==> src/rtl/psc_trigger_pkg.sv <==
// Shared definitions for the PSC trigger scheduler: FSM state encoding,
// default hold-off length and the width helper used for channel indices.
package psc_trigger_pkg;

   typedef enum logic [1:0] {
      ST_IDLE  = 2'd0,
      ST_DELAY = 2'd1,
      ST_FIRE  = 2'd2,
      ST_HOLD  = 2'd3
   } schedState_e;

   localparam int HOLDOFF_DEFAULT = 100;

   // Number of bits needed to index 'value' entries, never less than one
   function automatic int clog2(input int value);
      int width;
      width = 1;
      while ((1 << width) < value) width = width + 1;
      return width;
   endfunction

endpackage

==> src/rtl/psc_rr_arbiter.sv <==
// Combinational round-robin search: picks the first pending channel
// after last_grant, wrapping around, so every channel gets its turn.
module psc_rr_arbiter
   import psc_trigger_pkg::*;
#(
   parameter  int N_CH = 4,
   localparam int CH_W = clog2(N_CH)
) (
   input  logic [N_CH-1:0] pending,
   input  logic [CH_W-1:0] last_grant,
   output logic            grant_valid,
   output logic [CH_W-1:0] grant_idx
);

   logic [CH_W-1:0] candIdx;

   // Walk offsets from farthest to nearest so the nearest pending channel is the last (winning) assignment
   always_comb begin
      grant_valid = 1'b0;
      grant_idx   = '0;
      candIdx     = '0;
      for (int k = N_CH; k >= 1; k--) begin
         candIdx = CH_W'((int'(last_grant) + k) % N_CH);
         if (pending[candIdx]) begin
            grant_valid = 1'b1;
            grant_idx   = candIdx;
         end
      end
   end

endmodule

==> src/rtl/psc_trigger_sched.sv <==
// Round-robin trigger scheduler in front of the PSC trigger transmitter.
// Latches channel requests, grants one at a time, waits the channel's
// programmed delay, fires one start pulse and then holds off the link.
module psc_trigger_sched
   import psc_trigger_pkg::*;
#(
   parameter  int N_CH    = 4,
   parameter  int DLY_W   = 16,
   parameter  int HOLDOFF = HOLDOFF_DEFAULT,
   localparam int CH_W    = clog2(N_CH)
) (
   input  logic             clk,
   input  logic             reset,
   input  logic [N_CH-1:0]  trig_in,
   input  logic             cfg_we,
   input  logic [CH_W-1:0]  cfg_addr,
   input  logic [DLY_W-1:0] cfg_delay,
   output logic             tx_start,
   output logic [CH_W-1:0]  tx_chan,
   input  logic             tx_busy,
   output logic [N_CH-1:0]  pending,
   output logic [N_CH-1:0]  overrun,
   input  logic             clear_ovr,
   output logic             active
);

   // The shared counter must hold both a full delay value and HOLDOFF-1
   localparam int HO_W  = clog2(HOLDOFF);
   localparam int CNT_W = (DLY_W > HO_W) ? DLY_W : HO_W;

   schedState_e      state_q, state_d;
   logic [CNT_W-1:0] cnt_q, cnt_d;
   logic [CH_W-1:0]  txChan_q, txChan_d;
   logic [CH_W-1:0]  lastGrant_q, lastGrant_d;
   logic [N_CH-1:0]  trigDelay_q;
   logic [N_CH-1:0]  pending_q, pending_d;
   logic [N_CH-1:0]  overrun_q, overrun_d;
   logic [N_CH-1:0]  rise;
   logic [N_CH-1:0]  grantMask;
   logic [DLY_W-1:0] delayTable_q [N_CH];
   logic             grantValid;
   logic [CH_W-1:0]  grantIdx;
   logic             grantNow;

   assign rise     = trig_in & ~trigDelay_q;
   assign pending  = pending_q;
   assign overrun  = overrun_q;
   assign tx_chan  = txChan_q;
   assign active   = (state_q != ST_IDLE);

   psc_rr_arbiter #(
      .N_CH(N_CH)
   ) uArbiter (
      .pending     (pending_q),
      .last_grant  (lastGrant_q),
      .grant_valid (grantValid),
      .grant_idx   (grantIdx)
   );

   // Previous trigger level; loading it during reset too means a level held across release is not an edge
   always_ff @(posedge clk) begin
      trigDelay_q <= trig_in;
   end

   // Delay table: only an exactly matching in-range index is written
   always_ff @(posedge clk) begin
      if (reset) begin
         for (int i = 0; i < N_CH; i++) delayTable_q[i] <= '0;
      end else begin
         for (int i = 0; i < N_CH; i++) begin
            if (cfg_we && (cfg_addr == CH_W'(i))) delayTable_q[i] <= cfg_delay;
         end
      end
   end

   // Pending and overrun flags; a new edge beats both the grant-clear and clear_ovr
   always_comb begin
      grantMask = '0;
      if (grantNow) grantMask = N_CH'(1) << grantIdx;
      pending_d = (pending_q & ~grantMask) | rise;
      overrun_d = overrun_q;
      if (clear_ovr) overrun_d = '0;
      overrun_d = overrun_d | (rise & pending_q & ~grantMask);
   end

   // Flag registers
   always_ff @(posedge clk) begin
      if (reset) begin
         pending_q <= '0;
         overrun_q <= '0;
      end else begin
         pending_q <= pending_d;
         overrun_q <= overrun_d;
      end
   end

   // Scheduler next-state: grant, count down the delay, fire once, then hold off
   always_comb begin
      state_d     = state_q;
      cnt_d       = cnt_q;
      txChan_d    = txChan_q;
      lastGrant_d = lastGrant_q;
      grantNow    = 1'b0;
      tx_start    = 1'b0;
      case (state_q)
         ST_IDLE: begin
            if (grantValid) begin
               grantNow    = 1'b1;
               txChan_d    = grantIdx;
               lastGrant_d = grantIdx;
               cnt_d       = CNT_W'(delayTable_q[grantIdx]);
               state_d     = ST_DELAY;
            end
         end
         ST_DELAY: begin
            if (cnt_q == '0) state_d = ST_FIRE;
            else             cnt_d   = cnt_q - CNT_W'(1);
         end
         ST_FIRE: begin
            if (!tx_busy) begin
               tx_start = 1'b1;
               cnt_d    = CNT_W'(HOLDOFF - 1);
               state_d  = ST_HOLD;
            end
         end
         ST_HOLD: begin
            if (cnt_q != '0)  cnt_d   = cnt_q - CNT_W'(1);
            else if (!tx_busy) state_d = ST_IDLE;
         end
         default: state_d = ST_IDLE;
      endcase
   end

   // Scheduler registers; last grant starts at the top channel so channel 0 is served first
   always_ff @(posedge clk) begin
      if (reset) begin
         state_q     <= ST_IDLE;
         cnt_q       <= '0;
         txChan_q    <= '0;
         lastGrant_q <= CH_W'(N_CH - 1);
      end else begin
         state_q     <= state_d;
         cnt_q       <= cnt_d;
         txChan_q    <= txChan_d;
         lastGrant_q <= lastGrant_d;
      end
   end

endmodule

==> config.mk <==
export PLATFORM = ihp-sg13g2
export DESIGN_NAME = psc_trigger_sched
export DESIGN_NICKNAME = d
export VERILOG_FILES = /design/src/rtl/psc_trigger_pkg.sv /design/src/rtl/psc_rr_arbiter.sv /design/src/rtl/psc_trigger_sched.sv
export SDC_FILE = /design/constraint.sdc
export NUM_CORES = 1
export LEC_CHECK = 0
export ABC_CLOCK_PERIOD_IN_PS = 1600
export BUFFER_PORTS_ARGS = -buffer_cell sg13g2_buf_4
export CAP_MARGIN = 30
export CORE_ASPECT_RATIO = 0.75
export CORE_MARGIN = 25
export CORE_UTILIZATION = 40
export CTS_BUF_LIST = sg13g2_buf_4 sg13g2_buf_8
export DETAILED_ROUTE_END_ITERATION = 16
export PLACE_DENSITY_LB_ADDON = 0.15
export SLEW_MARGIN = 10
export SYNTH_ARGS = -nofsm -noshare
export SYNTH_HDL_FRONTEND = slang
export SYNTH_SLANG_ARGS = --single-unit
==> constraint.sdc <==
create_clock -name clk -period 1.6 [get_ports clk]
set_input_delay 0.08 -clock clk [delete_from_list [all_inputs] [get_ports clk]]
set_output_delay 0.08 -clock clk [all_outputs]
set_load 0.01 [all_outputs]
==> reports/summary.txt, run 1 <==
status: finished with violations
failing checks: max-fanout violations
type of destination of the critical path: register
htree depth: 4
Port Buf Inserts: 38
Non-Filler Instances: 710
core area: 22390 sq um
Syn Area/Cell: 17.62 sq um
Synth area leader: dfrbpq_1
dominant cells by area after synthesis: dfrbpq_1 52%, nand2_1 9.0%, o21ai_1 7.7%
Max Freq: 671.9 MHz
period utilisation layout: 93.02%
TNS Setup: 0 ns
HP Start: cfg_delay[1]
Bufs on Longest Clock Path: 2
Root Driver: buf_8
Post-Syn Instances: 520
min setup slack post-route: 0.1117 ns
initial core utilization: 40.91%
#FFs+latches synth: 98
Final GP Congestion: 0.4669
RSZ-0062 raised after global routing: false
global route overflow: 0
die height: 181.1 microns
Placed Cells: 670
vias in the first global route: 4091
CTS tree: built
area growth from synthesis to layout: 20.42%
share of layout cells above drive strength 1: 10.14%
Cells on Worst Hold Path: 3
all-layer global routing usage: 5.697%
Yosys top cell area share: 52.41%
Min-Delay Path Class: primary input to register
synthesized area: 9161 sq um
Final min period: 1.488 ns
Cell Rows: 34
DRT Pass-1 Iters: 4
full die area: 40690 sq um
Total Routed Length: 17090 microns
DRC: 0
VDD IR max: 0.007325 V
r2r endpoint: cnt_q[4]$_SDFFE_PP0P_
Die W: 224.7 microns
drt initial violations: 226
# clock sinks: 98
number of max-cap violations: 0
number of synthesis warnings: 1
clock-pin slew on the worst setup and hold paths: 0.03 ns
largest net degree at the start of global routing: 17
initial antenna violation count: 0
dpl ws: 0.1265 ns
Resized cells post-CTS: 0
# diodes: 0
FF-to-FF setup slack: 0.11 ns
Max Transition Viols Final: 0
worst endpoint required time: 1.68 ns
Worst-Skew Late Latency: 0.23 ns
critical path arrival: 1.56 ns
P per Cell Area: 614.8 nW/um^2
pin slew with the least headroom to its limit: 0.3995 ns
CTS buffer count: 17
CP Max Fanout: 7
Startpoint Class: register
Nets: 725
Finished Core Util: 49.26%
wire per inst: 24.07 microns
dpl cell area: 10430 sq um
Final ANT Viol Nets: 0
max_slew headroom: 84.07%
final setup vio count: 0
post-DP HPWL: 13230 microns
io pins: 39
global-route wire length before repair: 27040 microns
Worst Reg2Reg Path Length in Cells: 7
DR vias/cell: 5.648
Setup Crit Path Kind: register to register
via count: 4010
Tap Count: 0
Yosys cell types: 35
pins over their fanout limit: 1
worst r2r src: pending[1]$_SDFF_PP0_
final clock skew: 0.005748 ns
register area share after synthesis: 52.41%
final instance area: 11030 sq um
Hold Path End: delayTable_q[3][1]$_SDFFCE_PN0P_
Hold Violations, Final: 0
Pleak: 762.2 nW
-- Yosys cell counts, drive strengths merged --
library cell / number
mux2: 26
nor4: 7
mux4: 11
nand2: 116
nand3b: 1
a21o: 4
buf: 38
nor2b: 21
or4: 1
nand3: 11
a21oi: 21
nand2b: 16
or2: 2
and2: 6
dfrbpq: 98
xnor2: 2
tiehi: 1
a221oi: 8
xor2: 2
nand4: 1
nor2: 17
a22oi: 8
inv: 10
nor3: 11
o21ai: 78
and3: 3
-- layer usage --
layer	global-route usage, %	vias to the layer above	wire length (microns)
Metal5	0	-	0
Metal3	9.084	55	7433
Metal2	14.24	1798	9355
Metal4	0.01066	0	302
Metal1	-	2157	-
-- worst max-delay path, cell delays in order, from the launching register on --
cell and delay (ns):
dfrbpq_1 0.27, nor2b_1 0.20, o21ai_1 0.11, and3_1 0.18, buf_1 0.16, mux2_1 0.16, a21oi_1 0.07, a221oi_1 0.18
-- how the worst max path moves through the flow --
stage                          startpoint                     end  cells after the start
CTS                 pending[1]$_SDFF_PP0_   cnt_q[0]$_SDFFE_PP0P_                      7
detailed placement  pending[1]$_SDFF_PP0_   cnt_q[0]$_SDFFE_PP0P_                      7
global placement    pending[1]$_SDFF_PP0_   cnt_q[0]$_SDFFE_PP0P_                      7
finish              pending[1]$_SDFF_PP0_   cnt_q[4]$_SDFFE_PP0P_                      7
floorplan           pending[1]$_SDFF_PP0_  cnt_q[14]$_SDFFE_PP0P_                      8
global route        pending[1]$_SDFF_PP0_   cnt_q[4]$_SDFFE_PP0P_                      7
-- power by group --
part           internal (mW)  total (mW)  switching, mW
clock                  0.801        1.45          0.645
sequential              3.60        3.71          0.116
combinational          0.742        1.62          0.881
total                   5.14        6.78           1.64
-- final cells by class --
class	instances	area (sq um)
fillers	1303	11360
flip-flops and latches	98	4801
clock inverters	14	76.20
inverters	10	56.25
multi-input cells	373	3879
clock buffers	17	401.0
repair buffers	100	1107
tie cells	98	711.2
-- placed cells by master, fill, tap and decap left out, types with 17 or more instances in the layout --
master / instances
mux2_1: 26
buf_8: 19
nor2b_1: 21
dfrbpq_1: 98
a21oi_1: 20
nand2_1: 114
tiehi: 98
buf_1: 47
o21ai_1: 78
nor2_1: 17
inv_1: 23
buf_4: 39
-- metrics by stage --
| stage | hold WS [ns] | power, mW |
|---|---|---|
| 2_1_floorplan | 0.1122 | 4.978 |
| 3_3_place_gp | 0.1762 | 5.294 |
| 3_5_place_dp | 0.1767 | 5.318 |
| 4_1_cts | 0.0001658 | 6.790 |
| 5_1_grt | 0.002798 | 7.112 |
| 6_report | 0.01838 | 6.782 |
-- registers in the layout, indices dropped and copies added, names as in the netlist --
register / count
delayTable_q: 64
pending: 4
overrun: 4
cnt_q: 16
tx_chan: 2
trigDelay_q: 4
state_q: 2
lastGrant_q: 2
-- cell families (layout without fill, tap and decap cells) --
kind of cell,after synthesis,count (layout),synth area share [%]
flip-flops,98,98,52.41
other,1,98,0.07923
buffers and inverters,48,141,5.170
XOR/XNOR,4,4,0.6338
AO/OA/AOI/OAI,119,119,12.63
multiplexers,37,37,9.725
AND/OR/NAND/NOR,213,213,19.35
-- repair_timing --
action / CTS / global route
hold buffers: 4 / 2
setup buffers: 0 / 3
hold endpoints to repair: 4 / 2
endpoints found under the setup margin: 0 / 2
Power figures use the tool's default switching activity.
==> run 2, diff against run 1 <==
Settings changed: ABC_CLOCK_PERIOD_IN_PS 1600 to 1900.
Clock period 1.6 ns to 1.9 ns, I/O delays scaled along.
==> reports/summary.txt, run 2 (synthesis results as in run 1) <==
drt initial violations: 193
core area: 22390 sq um
failing checks: max-fanout violations
Total Routed Length: 17260 microns
Pleak: 763.1 nW
Worst-Skew Late Latency: 0.23 ns
global-route wire length before repair: 27400 microns
Cell Rows: 34
Tot Pwr: 5.601 mW
DRC: 0
Finished Core Util: 48.53%
pin slew with the least headroom to its limit: 0.6867 ns
Largest register FFs: 64
Resized cells post-CTS: 0
global route overflow: 0
area growth from synthesis to layout: 18.64%
commonest non-fill, non-tap cell in the layout: nand2_1
VDD IR max: 0.009531 V
Root Driver: buf_8
CP Max Fanout: 8
Final ANT Viol Nets: 0
CTS tree: built
Setup Crit Path Kind: register to register
io pins: 39
number of max-cap violations: 0
CTS buffer count: 17
post-DP HPWL: 13400 microns
full die area: 40690 sq um
Bufs on Longest Clock Path: 2
via count: 3876
Die W: 224.7 microns
# diodes: 0
vias in the first global route: 4134
wire per inst: 24.86 microns
Reg with most FFs: delayTable_q
Nets: 709
Max Freq: 602.2 MHz
critical path arrival: 1.75 ns
Final GP Congestion: 0.4680
pins over their fanout limit: 1
final instance area: 10870 sq um
die height: 181.1 microns
Max Transition Viols Final: 0
period utilisation layout: 87.40%
commonest cells after routing, fill and taps aside: 114 x nand2_1, 98 x dfrbpq_1, 98 x tiehi, 78 x o21ai_1, 40 x buf_4
fillers: 1344
P per Cell Area: 515.3 nW/um^2
Tap Count: 0
clock-pin slew on the worst setup and hold paths: 0.03 ns
Final min period: 1.661 ns
DRT Pass-1 Iters: 4
Startpoint Class: register
min setup slack post-route: 0.2394 ns
TNS Setup: 0 ns
Detail Route Metal4 WL: 123 microns
initial antenna violation count: 0
routed wl Metal3: 7439 microns
initial core utilization: 40.91%
status: finished with violations
dpl ws: 0.2949 ns
worst endpoint required time: 1.99 ns
final clock skew: 0.005023 ns
Min-Delay Path Class: primary input to register
DR vias/cell: 5.585
Hold-fix buffers, CTS: 4
setup repair bufs after CTS: 0
Port Buf Inserts: 38
uppermost layer routed: Metal4
RSZ-0062 raised after global routing: false
type of destination of the critical path: register
Regs by FF count: delayTable_q: 64 flops, cnt_q: 16 flops
dpl cell area: 10330 sq um
max_slew headroom: 72.61%
# clock sinks: 98
htree depth: 4
share of layout cells above drive strength 1: 9.942%
largest net degree at the start of global routing: 17
final setup vio count: 0
Hold Violations, Final: 0
all-layer global routing usage: 5.815%
Metal2 wire length: 9692 microns
run 2: final timing paths:
check,from,end,slack (ns),cells after the start
worst max-delay path,cnt_q[5]$_SDFFE_PP0P_,cnt_q[4]$_SDFFE_PP0P_,0.24,6
worst min-delay path,cfg_delay[3],delayTable_q[2][3]$_SDFFCE_PN0P_,0.03,3
worst max register to register,cnt_q[5]$_SDFFE_PP0P_,cnt_q[4]$_SDFFE_PP0P_,0.24,6
worst min register to register,delayTable_q[3][6]$_SDFFCE_PN0P_,delayTable_q[3][6]$_SDFFCE_PN0P_,0.29,2
run 2: power by group:
part / total, mW / internal (mW) / switching [mW]
logic: 1.24 / 0.544 / 0.697
registers: 3.14 / 3.03 / 0.109
clock network: 1.22 / 0.675 / 0.547
run 2: routing by layer:
| metal | vias up | track usage (%) |
|---|---|---|
| Metal1 | 2122 | - |
| Metal5 | - | 0 |
| Metal3 | 34 | 9.368 |
| Metal2 | 1720 | 14.42 |
| Metal4 | 0 | 0 |
run 2: critical path, stage by stage (launching register included):
cell      delay [ns]
dfrbpq_1        0.23
nor3_1          0.25
nand4_1         0.23
o21ai_1         0.34
buf_1           0.24
a21oi_1         0.06
a221oi_1        0.16
run 2: area by class of cell:
type	instances	area [sq um]	share of cell area [%]
flip-flops and latches	98	4801	44.17
multi-input cells	373	3879	35.69
repair buffers	84	943.5	8.681
tie cells	98	711.2	6.544
clock buffers	17	401.0	3.689
clock inverters	14	76.20	0.7012
inverters	10	56.25	0.5175
run 2: stage by stage:
step                      cells  hold WS [ns]
final                       694       0.03130
after CTS                   694       0.01488
after global placement      659        0.1909
after detailed placement    659        0.1908
after floorplan             617        0.1272
after global routing        694      0.007754
==> run 3, diff against run 2 <==
Settings changed: SETUP_SLACK_MARGIN set to 0.4, SLEW_MARGIN 10 to not set.
==> reports/summary.txt, run 3 (synthesis results as in run 1) <==
worst r2r src: pending[1]$_SDFF_PP0_
min setup slack post-route: 0.5198 ns
Worst Reg2Reg Path Length in Cells: 8
Final ANT Viol Nets: 0
worst endpoint required time: 2.01 ns
final instance area: 10970 sq um
worst setup path startpoint: pending[1]$_SDFF_PP0_
failing checks: max-fanout violations
pin slew with the least headroom to its limit: 0.6830 ns
# diodes: 0
Worst Setup EP: cnt_q[8]$_SDFFE_PP0P_
Regs by FF count: delayTable_q: 64 flops, cnt_q: 16 flops
Crit path max-delay family: simple AND/OR/NAND/NOR gates
TNS Setup: 0 ns
final setup vio count: 0
Worst-Skew Late Latency: 0.23 ns
Root Driver: buf_8
Port Buf Inserts: 38
DR vias/cell: 5.575
all-layer global routing usage: 5.829%
CP Max Fanout: 8
dpl cell area: 10330 sq um
Max Freq: 724.6 MHz
initial antenna violation count: 0
Largest register FFs: 64
pins over their fanout limit: 1
vias in the first global route: 4138
Worst path slowest cell: dfrbpq_1
Tap Count: 0
drt initial violations: 197
area growth from synthesis to layout: 19.79%
max_slew headroom: 72.76%
post-DP HPWL: 13400 microns
initial core utilization: 40.91%
Hold Violations, Final: 0
commonest cells after routing, fill and taps aside: 114 x nand2_1, 98 x dfrbpq_1, 98 x tiehi, 78 x o21ai_1, 41 x buf_4
Cell Rows: 34
r2r endpoint: cnt_q[8]$_SDFFE_PP0P_
commonest non-fill, non-tap cell in the layout: nand2_1
CTS buffer count: 17
Final GP Congestion: 0.4680
largest net degree at the start of global routing: 17
Die W: 224.7 microns
Total Routed Length: 17400 microns
htree depth: 4
Crit. path cell count: 8
RSZ-0062 raised after global routing: true
DRC: 0
io pins: 39
global route overflow: 0
Setup Crit Path Kind: register to register
Startpoint Class: register
CTS tree: built
full die area: 40690 sq um
P per Cell Area: 518.4 nW/um^2
CP Cell Sequence: o21ai_1 -> nand2b_1 -> nand2_2 -> buf_8 -> buf_1 -> mux4_1 -> nand2_1 -> a21oi_1
share of layout cells above drive strength 1: 11.40%
FF-to-FF setup slack: 0.52 ns
final clock skew: 0.005023 ns
Final min period: 1.380 ns
type of destination of the critical path: register
dpl ws: 0.2949 ns
DRT Pass-1 Iters: 4
Reg with most FFs: delayTable_q
Min-Delay Path Class: primary input to register
VDD IR max: 0.008028 V
die height: 181.1 microns
period utilisation layout: 72.64%
fillers: 1334
buffers and inverters on the worst path: 2
number of max-cap violations: 0
Max Transition Viols Final: 0
critical path's largest stage delay: 0.26 ns
status: finished with violations
Nets: 717
# clock sinks: 98
critical path arrival: 1.49 ns
wire per inst: 24.79 microns
Bufs on Longest Clock Path: 2
global-route wire length before repair: 27440 microns
core area: 22390 sq um
Pleak: 759.1 nW
via count: 3914
clock-pin slew on the worst setup and hold paths: 0.03 ns
Tot Pwr: 5.689 mW
run 3: cell types whose count changed in the layout (fill, tap and decap cells not counted), sizes merged:
cell	before	now
buf	97	105
run 3: layout make-up:
| type | count | area, sq um | area share, % |
|---|---|---|---|
| Multi-Input combinational cell | 373 | 3894 | 35.48 |
| Clock buffer | 17 | 401.0 | 3.654 |
| Inverter | 10 | 58.06 | 0.5291 |
| Clock inverter | 14 | 76.20 | 0.6944 |
| Timing Repair Buffer | 92 | 1032 | 9.408 |
| Tie cell | 98 | 711.2 | 6.481 |
| Sequential cell | 98 | 4801 | 43.75 |
run 3: how the worst min path moves through the flow:
stage | startpoint | endpoint | slack, ns | cells past startpoint
finish | cfg_delay[3] | delayTable_q[2][3]$_SDFFCE_PN0P_ | 0.03 | 3
global route | cfg_delay[14] | delayTable_q[2][14]$_SDFFCE_PN0P_ | 0.008 | 3
CTS | cfg_delay[10] | delayTable_q[3][10]$_SDFFCE_PN0P_ | 0.01 | 3
detailed placement | trig_in[1] | trigDelay_q[1]$_DFF_P_ | 0.19 | 1
global placement | trig_in[0] | trigDelay_q[0]$_DFF_P_ | 0.19 | 1
floorplan | trig_in[0] | trigDelay_q[0]$_DFF_P_ | 0.13 | 0
run 3: through the flow:
stage	instances	hold slack (ns)	util [%]
after detailed placement	659	0.1908	46.11
final	702	0.03113	49.00
after global placement	659	0.1909	46.11
after global routing	702	0.007754	49.00
after floorplan	617	0.1272	-
after CTS	695	0.01488	48.57
run 3: layer usage:
layer / GRT usage, % / wire, microns / vias to the layer above
Metal3: 9.418 / 7529 / 37
Metal2: 14.42 / 9733 / 1740
Metal5: 0 / 0 / -
Metal1: - / - / 2137
Metal4: 0 / 139 / 0
run 3: power by group:
group | switching (mW) | internal [mW] | total, mW
Clock | 0.547 | 0.675 | 1.22
Sequential | 0.115 | 3.03 | 3.14
Combinational | 0.719 | 0.604 | 1.32
Total | 1.38 | 4.31 | 5.69
run 3: timing repair:
| action | in CTS | in global routing |
|---|---|---|
| pin swaps | 1 | 7 |
| gates resized for setup | 1 | 9 |
| endpoints found under the hold margin | 4 | 0 |
| setup buffers | 1 | 7 |
| hold buffers | 4 | 0 |
| endpoints found under the setup margin | 7 | 19 |
run 3: tightest hold or removal path, stage by stage:
cell     delay (ns)
buf_4          0.06
nand2_1        0.03
o21ai_1        0.04
